## src/rtl/seg_msg_player_if.sv

```systemverilog
// Control inputs and display outputs of the seven-segment message player.
interface seg_msg_player_if #(
  parameter int RATE_W = 4,
  parameter int SEL_W  = 1
);
  logic [RATE_W-1:0] rate;
  logic [1:0]        mode;
  logic [SEL_W-1:0]  msg_sel;
  logic [3:0]        man_idx;
  logic              blink_en;
  logic [6:0]        segments;
  logic              decimal;
  logic              done;

  modport master (
    output rate, mode, msg_sel, man_idx, blink_en,
    input  segments, decimal, done
  );

  modport slave (
    input  rate, mode, msg_sel, man_idx, blink_en,
    output segments, decimal, done
  );
endinterface

```

## src/rtl/seg_msg_player.sv

```systemverilog
// Plays stored 7-segment messages (manual, loop, ping-pong, one-shot) stepped by a prescaler tick.
// Outputs are registered: 1-cycle latency from pointer/inputs to segments; no backpressure.
module seg_msg_player #(
  parameter int DIV_W   = 16,
  parameter int MSG_LEN = 8,
  parameter int NUM_MSG = 2,
  parameter logic [NUM_MSG*MSG_LEN*7-1:0] MSG_TABLE = {
    7'b0000000, 7'b0000000, 7'b0000000, 7'b0000000,
    7'b1111101, 7'b0111111, 7'b1110011, 7'b1010000,
    7'b0000000, 7'b0000000, 7'b0000000,
    7'b0111111, 7'b0111000, 7'b0111000, 7'b1111001, 7'b1110100
  }
) (
  input logic            clk,
  input logic            rst,
  seg_msg_player_if.slave bus
);

  localparam int SEL_W = (NUM_MSG > 1) ? $clog2(NUM_MSG) : 1;
  localparam logic [3:0] LAST   = 4'(MSG_LEN - 1);
  localparam logic [3:0] PENULT = 4'(MSG_LEN - 2);

  typedef enum logic [1:0] {
    MODE_MANUAL   = 2'd0,
    MODE_LOOP     = 2'd1,
    MODE_PINGPONG = 2'd2,
    MODE_ONESHOT  = 2'd3
  } mode_e;

  logic [DIV_W-1:0] presc_q, presc_d;
  logic [3:0]       pos_q, pos_d;
  logic             dir_q, dir_d;
  logic             phase_q, phase_d;
  logic             done_q, done_d;
  logic [6:0]       seg_q, seg_d;
  logic             dec_q, dec_d;
  logic [1:0]       mode_q;
  logic [SEL_W-1:0] sel_q;

  mode_e      mode_now;
  logic       tick;
  logic       restart;
  logic [3:0] idx;
  logic [6:0] glyph;
  int         r;

  assign mode_now = mode_e'(bus.mode);

  always_comb begin
    r    = (int'(bus.rate) > DIV_W - 1) ? DIV_W - 1 : int'(bus.rate);
    tick = 1'b1;
    for (int i = 0; i < DIV_W; i++) begin
      if (i <= r) tick = tick & presc_q[i];
    end
  end

  // Restart on any mode/message change wins over a coincident tick.
  always_comb begin
    presc_d = presc_q + DIV_W'(1);
    phase_d = phase_q ^ tick;
    pos_d   = pos_q;
    dir_d   = dir_q;
    done_d  = done_q;
    restart = (bus.mode != mode_q) || (bus.msg_sel != sel_q);
    if (restart) begin
      pos_d  = 4'd0;
      dir_d  = 1'b0;
      done_d = 1'b0;
    end else begin
      if (tick) begin
        case (mode_now)
          MODE_LOOP:     pos_d = (pos_q >= LAST) ? 4'd0 : pos_q + 4'd1;
          MODE_PINGPONG: begin
            if (!dir_q) begin
              if (pos_q >= LAST) begin
                dir_d = 1'b1;
                pos_d = PENULT;
              end else begin
                pos_d = pos_q + 4'd1;
              end
            end else if (pos_q == 4'd0) begin
              dir_d = 1'b0;
              pos_d = 4'd1;
            end else begin
              pos_d = pos_q - 4'd1;
            end
          end
          MODE_ONESHOT:  if (pos_q < LAST) pos_d = pos_q + 4'd1;
          default:       pos_d = pos_q;
        endcase
      end
      if (mode_now == MODE_ONESHOT && pos_d == LAST) done_d = 1'b1;
    end
  end

  always_comb begin
    idx   = (mode_now == MODE_MANUAL) ? bus.man_idx : pos_q;
    glyph = 7'd0;
    for (int m = 0; m < NUM_MSG; m++) begin
      for (int c = 0; c < MSG_LEN; c++) begin
        if (int'(bus.msg_sel) == m && int'(idx) == c)
          glyph = MSG_TABLE[(m*MSG_LEN + c)*7 +: 7];
      end
    end
    seg_d = (!bus.blink_en || phase_q) ? glyph : 7'd0;
    dec_d = (mode_now != MODE_MANUAL) && phase_q;
  end

  always_ff @(posedge clk) begin
    mode_q <= bus.mode;
    sel_q  <= bus.msg_sel;
    if (rst) begin
      presc_q <= '0;
      pos_q   <= 4'd0;
      dir_q   <= 1'b0;
      phase_q <= 1'b0;
      done_q  <= 1'b0;
      seg_q   <= 7'd0;
      dec_q   <= 1'b0;
    end else begin
      presc_q <= presc_d;
      pos_q   <= pos_d;
      dir_q   <= dir_d;
      phase_q <= phase_d;
      done_q  <= done_d;
      seg_q   <= seg_d;
      dec_q   <= dec_d;
    end
  end

  assign bus.segments = seg_q;
  assign bus.decimal  = dec_q;
  assign bus.done     = done_q;

endmodule

```

## src/flat_wrapper.sv

```systemverilog
// flat-port wrapper written by rule: the top's interface ports become plain ports
module seg_msg_player_flat 
#(
  parameter int DIV_W   = 16,
  parameter int MSG_LEN = 8,
  parameter int NUM_MSG = 2,
  parameter logic [NUM_MSG*MSG_LEN*7-1:0] MSG_TABLE = {
    7'b0000000, 7'b0000000, 7'b0000000, 7'b0000000,
    7'b1111101, 7'b0111111, 7'b1110011, 7'b1010000,
    7'b0000000, 7'b0000000, 7'b0000000,
    7'b0111111, 7'b0111000, 7'b0111000, 7'b1111001, 7'b1110100
  }
)
  (clk, rst, bus_rate, bus_mode, bus_msg_sel, bus_man_idx, bus_blink_en, bus_segments, bus_decimal, bus_done);
  seg_msg_player_if #(.RATE_W(4), .SEL_W(1)) bus_i ();
  input logic clk;
  input logic rst;
  input wire logic [$bits(bus_i.rate)-1:0] bus_rate;
  input wire logic [$bits(bus_i.mode)-1:0] bus_mode;
  input wire logic [$bits(bus_i.msg_sel)-1:0] bus_msg_sel;
  input wire logic [$bits(bus_i.man_idx)-1:0] bus_man_idx;
  input wire logic [$bits(bus_i.blink_en)-1:0] bus_blink_en;
  output wire logic [$bits(bus_i.segments)-1:0] bus_segments;
  output wire logic [$bits(bus_i.decimal)-1:0] bus_decimal;
  output wire logic [$bits(bus_i.done)-1:0] bus_done;
  assign bus_i.rate = bus_rate;
  assign bus_i.mode = bus_mode;
  assign bus_i.msg_sel = bus_msg_sel;
  assign bus_i.man_idx = bus_man_idx;
  assign bus_i.blink_en = bus_blink_en;
  assign bus_segments = bus_i.segments;
  assign bus_decimal = bus_i.decimal;
  assign bus_done = bus_i.done;
  seg_msg_player #(.DIV_W(DIV_W), .MSG_LEN(MSG_LEN), .NUM_MSG(NUM_MSG), .MSG_TABLE(MSG_TABLE)) u_core (.clk(clk), .rst(rst), .bus(bus_i));
endmodule
```

## config.mk

```make
export PLATFORM = ihp-sg13g2
export DESIGN_NAME = seg_msg_player_flat
export DESIGN_NICKNAME = d
export VERILOG_FILES = /design/src/rtl/seg_msg_player_if.sv /design/src/rtl/seg_msg_player.sv /design/src/flat_wrapper.sv
export SDC_FILE = /design/constraint.sdc
export NUM_CORES = 1
export LEC_CHECK = 0
export BUFFER_PORTS_ARGS = -buffer_cell sg13g2_buf_2
export CAP_MARGIN = 25
export CORE_UTILIZATION = 50
export CTS_CLUSTER_DIAMETER = 100
export DETAILED_ROUTE_END_ITERATION = 7
export HOLD_SLACK_MARGIN = 0.03
export PLACE_DENSITY_LB_ADDON = 0.08
export SYNTH_ARGS = -nofsm -noshare
export SYNTH_HDL_FRONTEND = slang
export SYNTH_SLANG_ARGS = --single-unit
```

## constraint.sdc

```tcl
create_clock -name clk -period 2.6 [get_ports clk]
set_clock_uncertainty 0.2 [all_clocks]
set_input_delay 0.26 -clock clk [delete_from_list [all_inputs] [get_ports clk]]
set_output_delay 0.26 -clock clk [all_outputs]
set_load 0.005 [all_outputs]
```

* Word-level counts from Yosys, hierarchy flattened *
Index checks and enable logic that the tools add are counted.

word-level totals
  bits in registers = 34
  memory bits (writable) = 0
  output and inout bits = 9
  ROM bits = 0
  input port bits = 14
  memories = 0
  latch bits = 0
  word-level logic and storage cells = 129

operators by class
  magnitude comparators = 17
  equality and inequality tests = 13
  div/mod/pow operators = 0
  bitwise logic cells = 18
  add/subtract/negate cells = 3
  reductions and logical operators = 29
  multiply operators = 0
  muxes and demuxes = 39
  shifts and indexed selects = 0

operators with widths
  cell                   number
  $mux 7                 12
  $le 4x4->1 const A     8
  $mux 4                 8
  $logic_and 1x1->1      18
  $mux 1                 18
  $add 16x1->16 const B  1
  $eq 4x4->1 const B     4
  $le 3x4->1 const A     4
  $and 1x1->1            15
  $eq 4x3->1 const B     3
  $pmux 4 s3             1
  $le 2x4->1 const A     2
  $logic_not 4->1        2
  $reduce_or 7->1        1
  $reduce_or 6->1        1
  $add 4x1->4 const B    1
  $eq 2x2->1 const B     2
  $eq 4x2->1 const B     1
  $ge 4x3->1 const B     1
  $le 1x4->1 const A     1
  $lt 4x3->1 const B     1
  $sub 4x1->4 const B    1
  $eq 2x1->1 const B     1
  $logic_not 2->1        1
  9 further kinds        11

* Depth between registers and ports, before layout *
Gate-level depths: netlist of the first run.

  depth after elaboration = 34
  gate-level depth with buffers = 8
  gate-level depth less buffers = 7

* Least setup slack after synthesis of the first run *
Ideal clock, no wire load.

  path type = flip-flop to flip-flop
  start = register u_core.presc_q[1]
  end = register u_core.presc_q[15]
  setup slack = 0.966 ns
  setup time = 0.122 ns
  stages on the path, launching flop included = 8
  data arrival time = 1.312 ns
  path buffers = 0
  clock period less this slack = 1.634 ns
  data required time = 2.278 ns
  path through = dfrbpq_1 and4_2 nand4_1 nor4_2 and2_2 nand4_1 xnor2_1 nor2_1

on the way
  word-level cells in the longest chain between the ends = 1

ends and longest elaborated chain
  what                    RTL line               source
  from (decl)             seg_msg_player.sv:30   logic [DIV_W-1:0] presc_q, presc_d;
  from (signal assigned)  seg_msg_player.sv:121  presc_q <= presc_d;
  $add 16x1->16           seg_msg_player.sv:59   presc_d = presc_q + DIV_W'(1);

No other way between the ends.
A chain may end at the register's enable or synchronous reset.

* Worst setup path in the final report of the first run *
  start = input bus_mode[1]
  end = register u_core.seg_q[1] (netlist: u_core.bus.segments[1])

on the way
  word-level cells in the longest chain between the ends = 14
  elaborated cells on any way between the ends = 36
  classes of those cells = eq/ne (7); mux (11); reduce/logical (18)

ends and longest elaborated chain
  what                  RTL line               source
  from (decl)           flat_wrapper.sv:19     input wire logic [$bits(bus_i.mode)-1:0] bus_mode;
  $logic_not 2->1 *     seg_msg_player.sv:97   idx = (mode_now == MODE_MANUAL) ? bus.man_idx : pos_q;
  $mux 4 *              seg_msg_player.sv:97
  $eq 4x2->1            seg_msg_player.sv:101  if (int'(bus.msg_sel) == m && int'(idx) == c)
  $logic_and 1x1->1     seg_msg_player.sv:101
  $mux 7 (10 in a row)  seg_msg_player.sv:101
  to (signal assigned)  seg_msg_player.sv:126  seg_q <= seg_d;
  to (decl)             seg_msg_player.sv:35   logic [6:0] seg_q, seg_d;

Mark *: on every way between the ends. The rest lies on a longest branch, timed or not.

==> results.md, run 1 <==
* Post-Syn Area per Cell at 15.6 µm²
* Worst Path Buf+Inv at 2
* Leak Pwr at 171 nW
* Wire length on Metal3 at 2570 µm
* Worst Path Required at 2.50 ns
* Slew at the pin closest to its max-slew limit at 0.361 ns
* DR iter-0 viols at 61
* Max-fanout violation count at 0
* Crit Path Class: in -> reg
* Final worst-path cycle share at 71.3%
* Routed len/inst at 19.4 µm
* Htree depth at 3
* Ant. Diodes at 0
* Fin util at 62.5%
* Peak supply drop at 1380 µV
* CP peak stage delay at 0.37 ns
* Gr usage total at 6.42%
* Post-CTS Setup Inserts at 0
* Layout Nets at approximately 300
* Die Area at 14,000 µm²
* CP top delay family: simple AND/OR/NAND/NOR gates
* First-pass GRT wire length at ~9900 µm
* Fillers at 353
* Synthesized area at 3480 µm²
* Gr ovfl total at 0
* Max stage delay cell, worst path: dlygate4sd3_1
* Largest net degree at the start of global routing at 9
* CTS buffer count at 9
* CTS tree: built
* Std cell rows at 21
* Worst slew margin at approximately 86%
* Fmax at 0.539 GHz
* Min Clock Period, post-route at approximately 1.9 ns
* Clock Latency Late Sink at approximately 0.23 ns
* DRT Pass-1 Iters at 4
* Vias in the first global route at 1,741
* Longest Clk Path Bufs at 2
* Setup TNS at 0 ns
* Core box area at 6590 µm²
* Pwr Density at 255 nW/µm²
* Wire length on Metal4 at 86 µm
* Vias at 1,633
* Metal2 Wirelength at 3090 µm
* I/O pins at 23
* Die height at 118 µm
* Final weighted congestion of routability-driven global placement at 0.444
* Initial antenna violation count at 0
* Worst Path Arrival at roughly 1.8 ns
* WL final at 5740 µm
* Startpoint types: input pin
* Initial Utilization at a little over half
* Fraction of layout cells with a size suffix above 1 at 12.2%
* Critical-path cell list: dlygate4sd3_1, buf_2, nor2_1, mux2_1, nor2_1, nand2b_1, o21ai_1, nor2b_1
* Synth warnings at 1
* Synth-to-layout area growth at 18.2%
* CP Max Fanout at 8
* #FFs+latches synth at 34
* Clock transition at the registers of the reported paths at 0.04 ns
* RSZ-0062 raised after global routing: no
* Tightest Hold Check Type: in -> reg
* Tot Pwr at 1.05 mW
* MaxCap Viol Count at 0
* Die span in x at 118 µm
* Final slew viol count at 0
* Setup crit end kind: flip-flop
* Clock sinks at 34
* Antenna Nets Post-Route at 0
* Most frequent cells in the layout: 34 x dfrbpq_1, 34 x tiehi, 28 x nor2_1
* Seq/Total Area, Yosys at 47.8%
* # Taps at 0
* Port Buf Inserts at 22
* Drt via density at 5.52
* Status: completed
* Yosys cell types at 32
* Root Driver: buf_4
* Final setup viols at 0
* Critical path's most frequent cell: nor2_1
* Mapped Cells at ~220
* Detail Placement HPWL at roughly 4300 µm
* DRC viols at 0
* PostCTS Resize Cnt at 0
* Hold Vio Cnt, Final at 0
==> power breakdown <==
part	switching (mW)	total, mW	internal [mW]
Combinational	0.0361	0.0619	0.0258
Sequential	0.00459	0.722	0.717
Clock	0.132	0.266	0.134
Total	0.173	1.05	0.876
==> repair_timing <==
| action | CTS | global route |
|---|---|---|
| hold endpoints to repair | 5 | 0 |
| hold buffers | 3 | 0 |
| endpoints found under the setup margin | 0 | 0 |
==> worst paths after layout <==
path | start | endpoint | slack [ns] | cells past startpoint
max | bus_mode[1] | u_core.bus.segments[1] | 0.75 | 8
min | bus_msg_sel | u_core.sel_q | 0.07 | 2
max reg2reg | u_core.presc_q[1] | u_core.presc_q[15] | 0.79 | 7
min reg2reg | u_core.phase_q | u_core.bus.decimal | 0.11 | 2
==> state kept, by name, summed over array words and instances (netlist names) <==
name and cells:
u_core.mode_q 2, u_core.dir_q 1, u_core.pos_q 4, u_core.bus.done 1, u_core.phase_q 1, u_core.bus.segments 7, u_core.bus.decimal 1, u_core.presc_q 16
u_core.sel_q 1
==> cell families after synthesis <==
kind of cell              Yosys count  synth area share [%]
muxes                               3                  1.56
other                               1                 0.208
xor gates and xnor gates           17                  7.09
AOI/OAI and AO/OA                  50                  14.3
DFF                                34                  47.8
buffers and inverters              23                  4.33
and+or+nand+nor                    95                  24.6
==> per-layer routing <==
metal | GRT usage [%] | part of all wire, % | vias to the layer above
Metal5 | 0 | 0 | -
Metal4 | 0 | 1.5 | 0
Metal2 | 16.6 | 54 | 716
Metal1 | - | - | 901
Metal3 | 9.94 | 45 | 16
==> cell usage after synthesis, drive strengths merged <==
library cell,instances,area share (%)
and3,1,0.36
dfrbpq,34,48
nand4,10,3.1
a22oi,3,0.93
and2,4,1.1
and4,2,0.89
a221oi,4,1.7
nor3,5,1.3
nand2,13,2.8
nand3,10,2.6
or4,1,0.42
nor2,28,5.8
xnor2,10,4.2
or2,5,1.3
nand2b,7,1.8
mux2,3,1.6
buf,5,1.5
a21oi,21,5.5
inv,18,2.8
nor2b,5,1.3
tiehi,1,0.21
nand3b,1,0.36
or3,2,0.78
xor2,7,2.9
o21ai,17,4.4
a21o,5,1.8
nor4,1,0.63
==> worst register-to-register path: cells and delay by family, from the launching register on <==
| family | cells | stage delay, ns |
|---|---|---|
| XOR/XNOR | 1 | 0.12 |
| flip-flops | 1 | 0.25 |
| AND/OR/NAND/NOR | 6 | 1.14 |
==> cell type report <==
class | instances | area [µm²] | share of cell area, %
Clock buffer | 9 | 131 | 3.17
Clock inverter | 6 | 32.7 | 0.793
Inverter | 18 | 98.0 | 2.38
Multi-Input combinational cell | 165 | 1660 | 40.3
Sequential cell | 34 | 1670 | 40.5
Tie cell | 34 | 247 | 5.99
Timing Repair Buffer | 30 | 285 | 6.92
==> per-stage QoR <==
step                      instance area [µm²]  instances  hold slack (ns)  setup slack, ns
after floorplan                          3720        256           0.0795            0.966
after global routing                     4120        296           0.0639            0.590
final                                    4120        296           0.0731            0.745
after detailed placement                 3900        278            0.103            0.760
after global placement                   3900        278           0.0929            0.798
after CTS                                4120        296           0.0700            0.774
Note: power is estimated with default switching activity, not from simulation.
==> run 2, diff against run 1 <==
--- a/config.mk
+++ b/config.mk
@@ -5,6 +5,7 @@
 export SDC_FILE = /design/constraint.sdc
 export NUM_CORES = 1
 export LEC_CHECK = 0
+export ABC_AREA = 1
 export BUFFER_PORTS_ARGS = -buffer_cell sg13g2_buf_2
 export CAP_MARGIN = 25
 export CORE_UTILIZATION = 50
==> constraint.sdc (replaced) <==
create_clock -name clk -period 1.7 [get_ports clk]
set_clock_uncertainty 0.2 [all_clocks]
set_input_delay 0.17 -clock clk [delete_from_list [all_inputs] [get_ports clk]]
set_output_delay 0.17 -clock clk [all_outputs]
set_load 0.005 [all_outputs]
==> run 2 against run 1 <==
Register-to-register slack worse by 0.67 ns. Clock power is 49% higher. Critical path depth is 3 higher. Routed wire length hardly changed. Cell count is 14% higher. Sequential power is 52% higher. Utilization is 1.6 points higher.
==> results.md, run 2 <==
* Tightest Hold Check Type: in -> reg
* Core box area at 6520 µm²
* Initial Utilization at 52.2%
* Detail Placement HPWL at 4490 µm
* Clock sinks at 34
* Area contributors post-synth: dfrbpq_1 49%, nand2_1 10%, nor2_1 8.5%, a21oi_1 5.3%, inv_1 4.8%
* Die span in x at 117 µm
* Routed len/inst at about 17 µm
* Yosys cell types at 20
* Final setup viols at 0
* Die height at 117 µm
* Ant. Diodes at 0
* Top reg by flops: u_core.presc_q
* CTS tree: built
* Commonest non-fill, non-tap cell in the layout: nand2_1
* Htree depth at 3
* Seq/Total Area, Yosys at between 40 and 50%
* Mux share of post-synthesis cell area at 0%
* CP top delay family: simple AND/OR/NAND/NOR gates
* Critical-path cell list: nand2_2, nor2_2, nand2_2, nor2_2, nand2_2, nor3_2, nand3_1, nor3_2, and2_2, nor2_2, nor2_2
* Largest net degree at the start of global routing at 9
* Fraction of layout cells with a size suffix above 1 at 13.7%
* Simple-gate share of the synthesized area at 35.3%
* Std cell rows at 21
* Root Driver: buf_4
* Antenna Nets Post-Route at 0
* Flop2flop setup slack at approximately 0.12 ns
* Final weighted congestion of routability-driven global placement at 0.436
* Synthesized area at ~3400 µm²
* Peak supply drop at about 3600 µV
* Number of flip-flops in the largest register at 16
* DRT Pass-1 Iters at 4
* Synth-to-layout area growth at 22.7%
* Synth warnings at 1
* Max-fanout violation count at 0
* Setup crit end kind: flip-flop
* Crit Path Class: reg -> reg
* Worst slack, placed at 0.0444 ns
* Worst Path Arrival at 1.49 ns
* Final worst-path cycle share at 92.9%
* Main synth FF type: dfrbpq_1
* Gr usage total at 6.25%
* RSZ-0062 raised after global routing: yes
* Min Clock Period, post-route at 1.58 ns
* Critical path's most frequent cell: nor2_2
* Main combinational cell family by area after synthesis: simple AND/OR/NAND/NOR gates
* Mapped Cells at 250
* # Taps at 0
* Fillers at 356
* Post-Syn Area per Cell at 13.6 µm²
* Worst slew margin at 91.2%
* Hold Vio Cnt, Final at 0
* Port Buf Inserts at 22
* DRC viols at 0
* Worst Path Required at 1.61 ns
* Most frequent cells in the layout: 47 x nand2_1, 40 x nor2_1, 36 x inv_1
* Final slew viol count at 0
* Fmax at 0.634 GHz
* MaxCap Viol Count at 0
* First-pass GRT wire length at 9530 µm
* Top cells by count, synth: 48 x nand2_1, 40 x nor2_1, 34 x dfrbpq_1
* Worst R2R Start: u_core.presc_q[1]
* Compound-cell area share of the yosys netlist at 10.3%
* Longest Clk Path Bufs at 2
* Die Area at 13,800 µm²
* Max stage delay cell, worst path: dfrbpq_2
* Most instantiated library cell after synthesis: nand2_1
* Layout Nets at around 350
* CTS buffer count at 9
* Crit. Startpoint: u_core.presc_q[1]
* #FFs+latches synth at 34
* Clock transition at the registers of the reported paths at 0.04 ns
* Yosys top cell area share at 49.0%
* Vias in the first global route at roughly 1.7k
* PnR worst setup slack at 0.122 ns
* Slew at the pin closest to its max-slew limit at 0.220 ns
* CP Max Fanout at 4
* WL final at 5750 µm
* Pwr Density at around 380 nW/µm²
* Leak Pwr at 161 nW
* Largest area contributor in the netlist: dfrbpq_1
* Tot Pwr at 1.59 mW
* Startpoint types: flip-flop
* Gr ovfl total at 0
* DR iter-0 viols at 88
* Worst Path Buf+Inv at 0
* Initial antenna violation count at 0
* Vias at 1,681
* Clock Latency Late Sink at between 0.2 and 0.25 ns
* Drt via density at 5.00
* XOR/XNOR Fraction of Synth Area at 0%
* CP peak stage delay at about 0.2 ns
* Hold path start: bus_mode[0]
* Status: completed
* I/O pins at 23
run 2: through the flow:
stage	TNS, ns	utilization [%]	instances	area (µm²)	hold WS (ns)
detailed placement	0	59.4	309	3870	0.0857
finish	0	64.1	336	4170	0.0437
global placement	0	59.4	309	3870	0.0893
CTS	0	63.2	329	4120	0.0360
global route	-0.0443	64.1	336	4170	0.0382
floorplan	0	-	283	3640	0.00223
run 2: cells by family (layout without fill, tap and decap cells):
| logic type | Yosys count | in the layout |
|---|---|---|
| buffers and inverters | 32 | 85 |
| DFF | 34 | 34 |
| other | 1 | 34 |
| AOI/OAI and AO/OA | 37 | 37 |
| and+or+nand+nor | 146 | 146 |
run 2: layer usage:
| metal | global-route usage (%) | wire length (µm) |
|---|---|---|
| Metal3 | 9.39 | 2450 |
| Metal2 | 16.5 | 3200 |
| Metal5 | 0 | 0 |
| Metal4 | 0 | 92 |
run 2: report_power, final:
group	switching, mW	internal (mW)	total, mW
Sequential	0.00459	1.10	1.10
Combinational	0.0558	0.0386	0.0944
Clock	0.193	0.204	0.397
Total	0.253	1.34	1.59
run 2: area by class of cell:
cell class                 instances  area [µm²]  share of cell area, %
clock buffer                       9         131                   3.13
clock inverter                     6        32.7                  0.782
inverter                          30         163                   3.91
multi-input combinational        183        1560                   37.3
sequential                        34        1670                   40.0
tie                               34         247                   5.91
timing repair buffer              40         376                   9.00
run 2: worst paths after layout:
kind	endpoint	cells after the start
worst max-delay path	u_core.presc_q[15]	11
worst max register to register	u_core.presc_q[15]	11
worst min register to register	u_core.bus.done	2
worst min-delay path	u_core.bus.done	5
run 2: repair_timing:
item,4_1_cts,5_1_grt
hold buffers,5,0
resized for setup,0,4
setup buffers,0,7
hold endpoints to repair,6,0
endpoints found under the setup margin,0,3
run 2: worst register-to-register path, stage delays in order, from the launching register on:
cell,delay (ns)
dfrbpq_2,0.20
nand2_2,0.08
nor2_2,0.08
nand2_2,0.07
nor2_2,0.09
nand2_2,0.09
nor3_2,0.13
nand3_1,0.14
nor3_2,0.16
and2_2,0.15
nor2_2,0.04
nor2_2,0.05
==> run 3, diff against run 2 <==
--- a/config.mk
+++ b/config.mk
@@ -13,6 +13,7 @@
 export DETAILED_ROUTE_END_ITERATION = 7
 export HOLD_SLACK_MARGIN = 0.03
 export PLACE_DENSITY_LB_ADDON = 0.08
+export RECOVER_POWER = 25
 export SYNTH_ARGS = -nofsm -noshare
 export SYNTH_HDL_FRONTEND = slang
 export SYNTH_SLANG_ARGS = --single-unit
==> run 3 against run 2 <==
Routed wire length rose by 0.45%. Largest cell class unchanged. Worst setup slack got worse by 0.0024 ns. Global-route usage did not move. Register-to-register slack barely moved. Critical endpoint unchanged. Fmax fell by 0.15%. Cell count did not move. Sequential power barely moved. Sequential share of layout area rose by 0.17 points. Largest power group unchanged. Hold slack improved by 0.0052 ns.
==> results.md, run 3 (synthesis results as in run 2) <==
* DRT Pass-1 Iters at 4
* Port Buf Inserts at 22
* Longest Clk Path Bufs at 2
* WL final at 5770 µm
* Worst Path Required at 1.61 ns
* Most frequent cells in the layout: 47 x nand2_1, 40 x nor2_1, 36 x inv_1
* RSZ-0062 raised after global routing: yes
* Top reg by flops: u_core.presc_q
* Hold Path Depth at 4
* Clock sinks at 34
* Ant. Diodes at 0
* Hold Vio Cnt, Final at 0
* Fillers at 362
* Layout Nets at 346
* Clock transition at the registers of the reported paths at roughly 0.040 ns
* Sequential Power Share at 69.2%
* Startpoint types: flip-flop
* DR iter-0 viols at between 90 and 100
* CP Max Fanout at 4
* Clock Latency Late Sink at 0.23 ns
* Htree depth at 3
* Flop2flop setup slack at 0.12 ns
* Dpl cell area at 3870 µm²
* Worst Path Arrival at 1.49 ns
* Number of flip-flops in the largest register at 16
* Worst flop-to-flop path endpoint: u_core.presc_q[15]
* Vias in the first global route at 1,737
* Clock power share at 25.0%
* CTS buffer count at 9
* P_sw at 0.254 mW
* Die height at 117 µm
* Combinational power share at 5.8%
* Die Area at 13,800 µm²
* Vias at 1,676
* Worst slew margin at 91.1%
* Post-Layout Inst Area at 4160 µm²
* Hold path start: bus_man_idx[0]
* Setup TNS at 0 ns
* Final weighted congestion of routability-driven global placement at approximately 0.44
* Commonest non-fill, non-tap cell in the layout: nand2_1
* Fraction of layout cells with a size suffix above 1 at 10.7%
* I/O pins at 23
* Initial Utilization at 52.2%
* Std cell rows at 21
* Worst R2R Start: u_core.presc_q[1]
* Crit Path Class: reg -> reg
* Gr usage total at 6.25%
* Internal power at 1.34 mW
* Final setup viols at 0
* Final worst-path cycle share at 93.0%
* Synth-to-layout area growth at 22.2%
* Worst R2R Path Depth at 11
* Detail Placement HPWL at 4490 µm
* Hold_ws at just under 0.05 ns
* Initial antenna violation count at 0
* Root Driver: buf_4
* Core box area at 6520 µm²
* Min Clock Period, post-route at 1.58 ns
* Gr ovfl total at 0
* Max-fanout violation count at 0
* Leak Pwr at 161 nW
* Setup crit end kind: flip-flop
* Peak supply drop at 3600 µV
* Register area at 1670 µm²
* First-pass GRT wire length at 9530 µm
* Routed len/inst at 17.2 µm
* Tightest Hold Check Type: in -> reg
* Multi-input gate area at 1560 µm²
* Slew at the pin closest to its max-slew limit at 0.222 ns
* CTS tree: built
* Fmax at between 0.6 and 0.7 GHz
* Drt via density at 4.99
* Final slew viol count at 0
* MaxCap Viol Count at 0
* Largest net degree at the start of global routing at 9
* Pwr Density at 383 nW/µm²
* Endpoint with the worst hold slack: u_core.bus.segments[1]
* # Taps at 0
* Antenna Nets Post-Route at 0
* Die span in x at approximately 120 µm
* Switching part of the total power at between 15 and 20%
* DRC viols at 0
* Status: completed
## run 3: changes by cell type in the layout (fill, tap and decap cells not counted)
cell   before  now
buf_2      22   12
buf_1      13   23
## run 3: power by group through the flow
stage,Sequential [mW],Combinational [mW],Clock [mW]
global route,1.10,0.105,0.451
floorplan,1.11,0.0531,0
CTS,1.10,0.0930,0.409
finish,1.10,0.0922,0.398
global placement,1.11,0.0859,0
detailed placement,1.11,0.0858,0
## run 3: final cells by class
type | count | area share (%)
flip-flops and latches | 34 | 40.2
inverters | 30 | 3.93
tie cells | 34 | 5.94
clock buffers | 9 | 3.14
multi-input cells | 183 | 37.5
repair buffers | 40 | 8.60
clock inverters | 6 | 0.786
## run 3: per-layer routing
metal   vias to the layer above  wire (µm)  GRT usage [%]
Metal1                      969          -              -
Metal2                      692       3210           16.5
Metal3                       12       2410           9.39
Metal4                        3        100              0
Metal5                        -         54              0
## run 3: stage by stage
stage / total power [mW] / std cells / util, % / setup slack, ns
6_report: 1.59 / 336 / 63.8 / 0.119
3_5_place_dp: 1.20 / 309 / 59.4 / 0.0444
4_1_cts: 1.60 / 329 / 63.2 / 0.118
3_3_place_gp: 1.20 / 309 / 59.4 / 0.0770
5_1_grt: 1.66 / 336 / 63.8 / -0.0285
2_1_floorplan: 1.17 / 283 / - / 0.242
## run 3: timing repair
action	4_1_cts	5_1_grt
setup buffers	0	7
setup endpoints to repair	0	3
gates resized for setup	0	4
hold buffers	5	0
hold endpoints to repair	6	0
## run 3: critical path, stage by stage (launching register included)
cell and delay (ns):
dfrbpq_2 0.20, nand2_2 0.08, nor2_2 0.08, nand2_2 0.07, nor2_2 0.09, nand2_2 0.09
nor3_2 0.13, nand3_1 0.14, nor3_2 0.16, and2_2 0.15, nor2_2 0.04, nor2_2 0.05
## run 3: worst max-delay path by stage
stage / startpoint / end / slack [ns]
2_1_floorplan: u_core.presc_q[0] / u_core.presc_q[15] / 0.24
3_3_place_gp: bus_rate[1] / u_core.bus.done / 0.08
3_5_place_dp: bus_rate[1] / u_core.bus.done / 0.04
4_1_cts: u_core.presc_q[1] / u_core.presc_q[15] / 0.12
5_1_grt: u_core.presc_q[0] / u_core.presc_q[15] / -0.03
6_report: u_core.presc_q[1] / u_core.presc_q[15] / 0.12
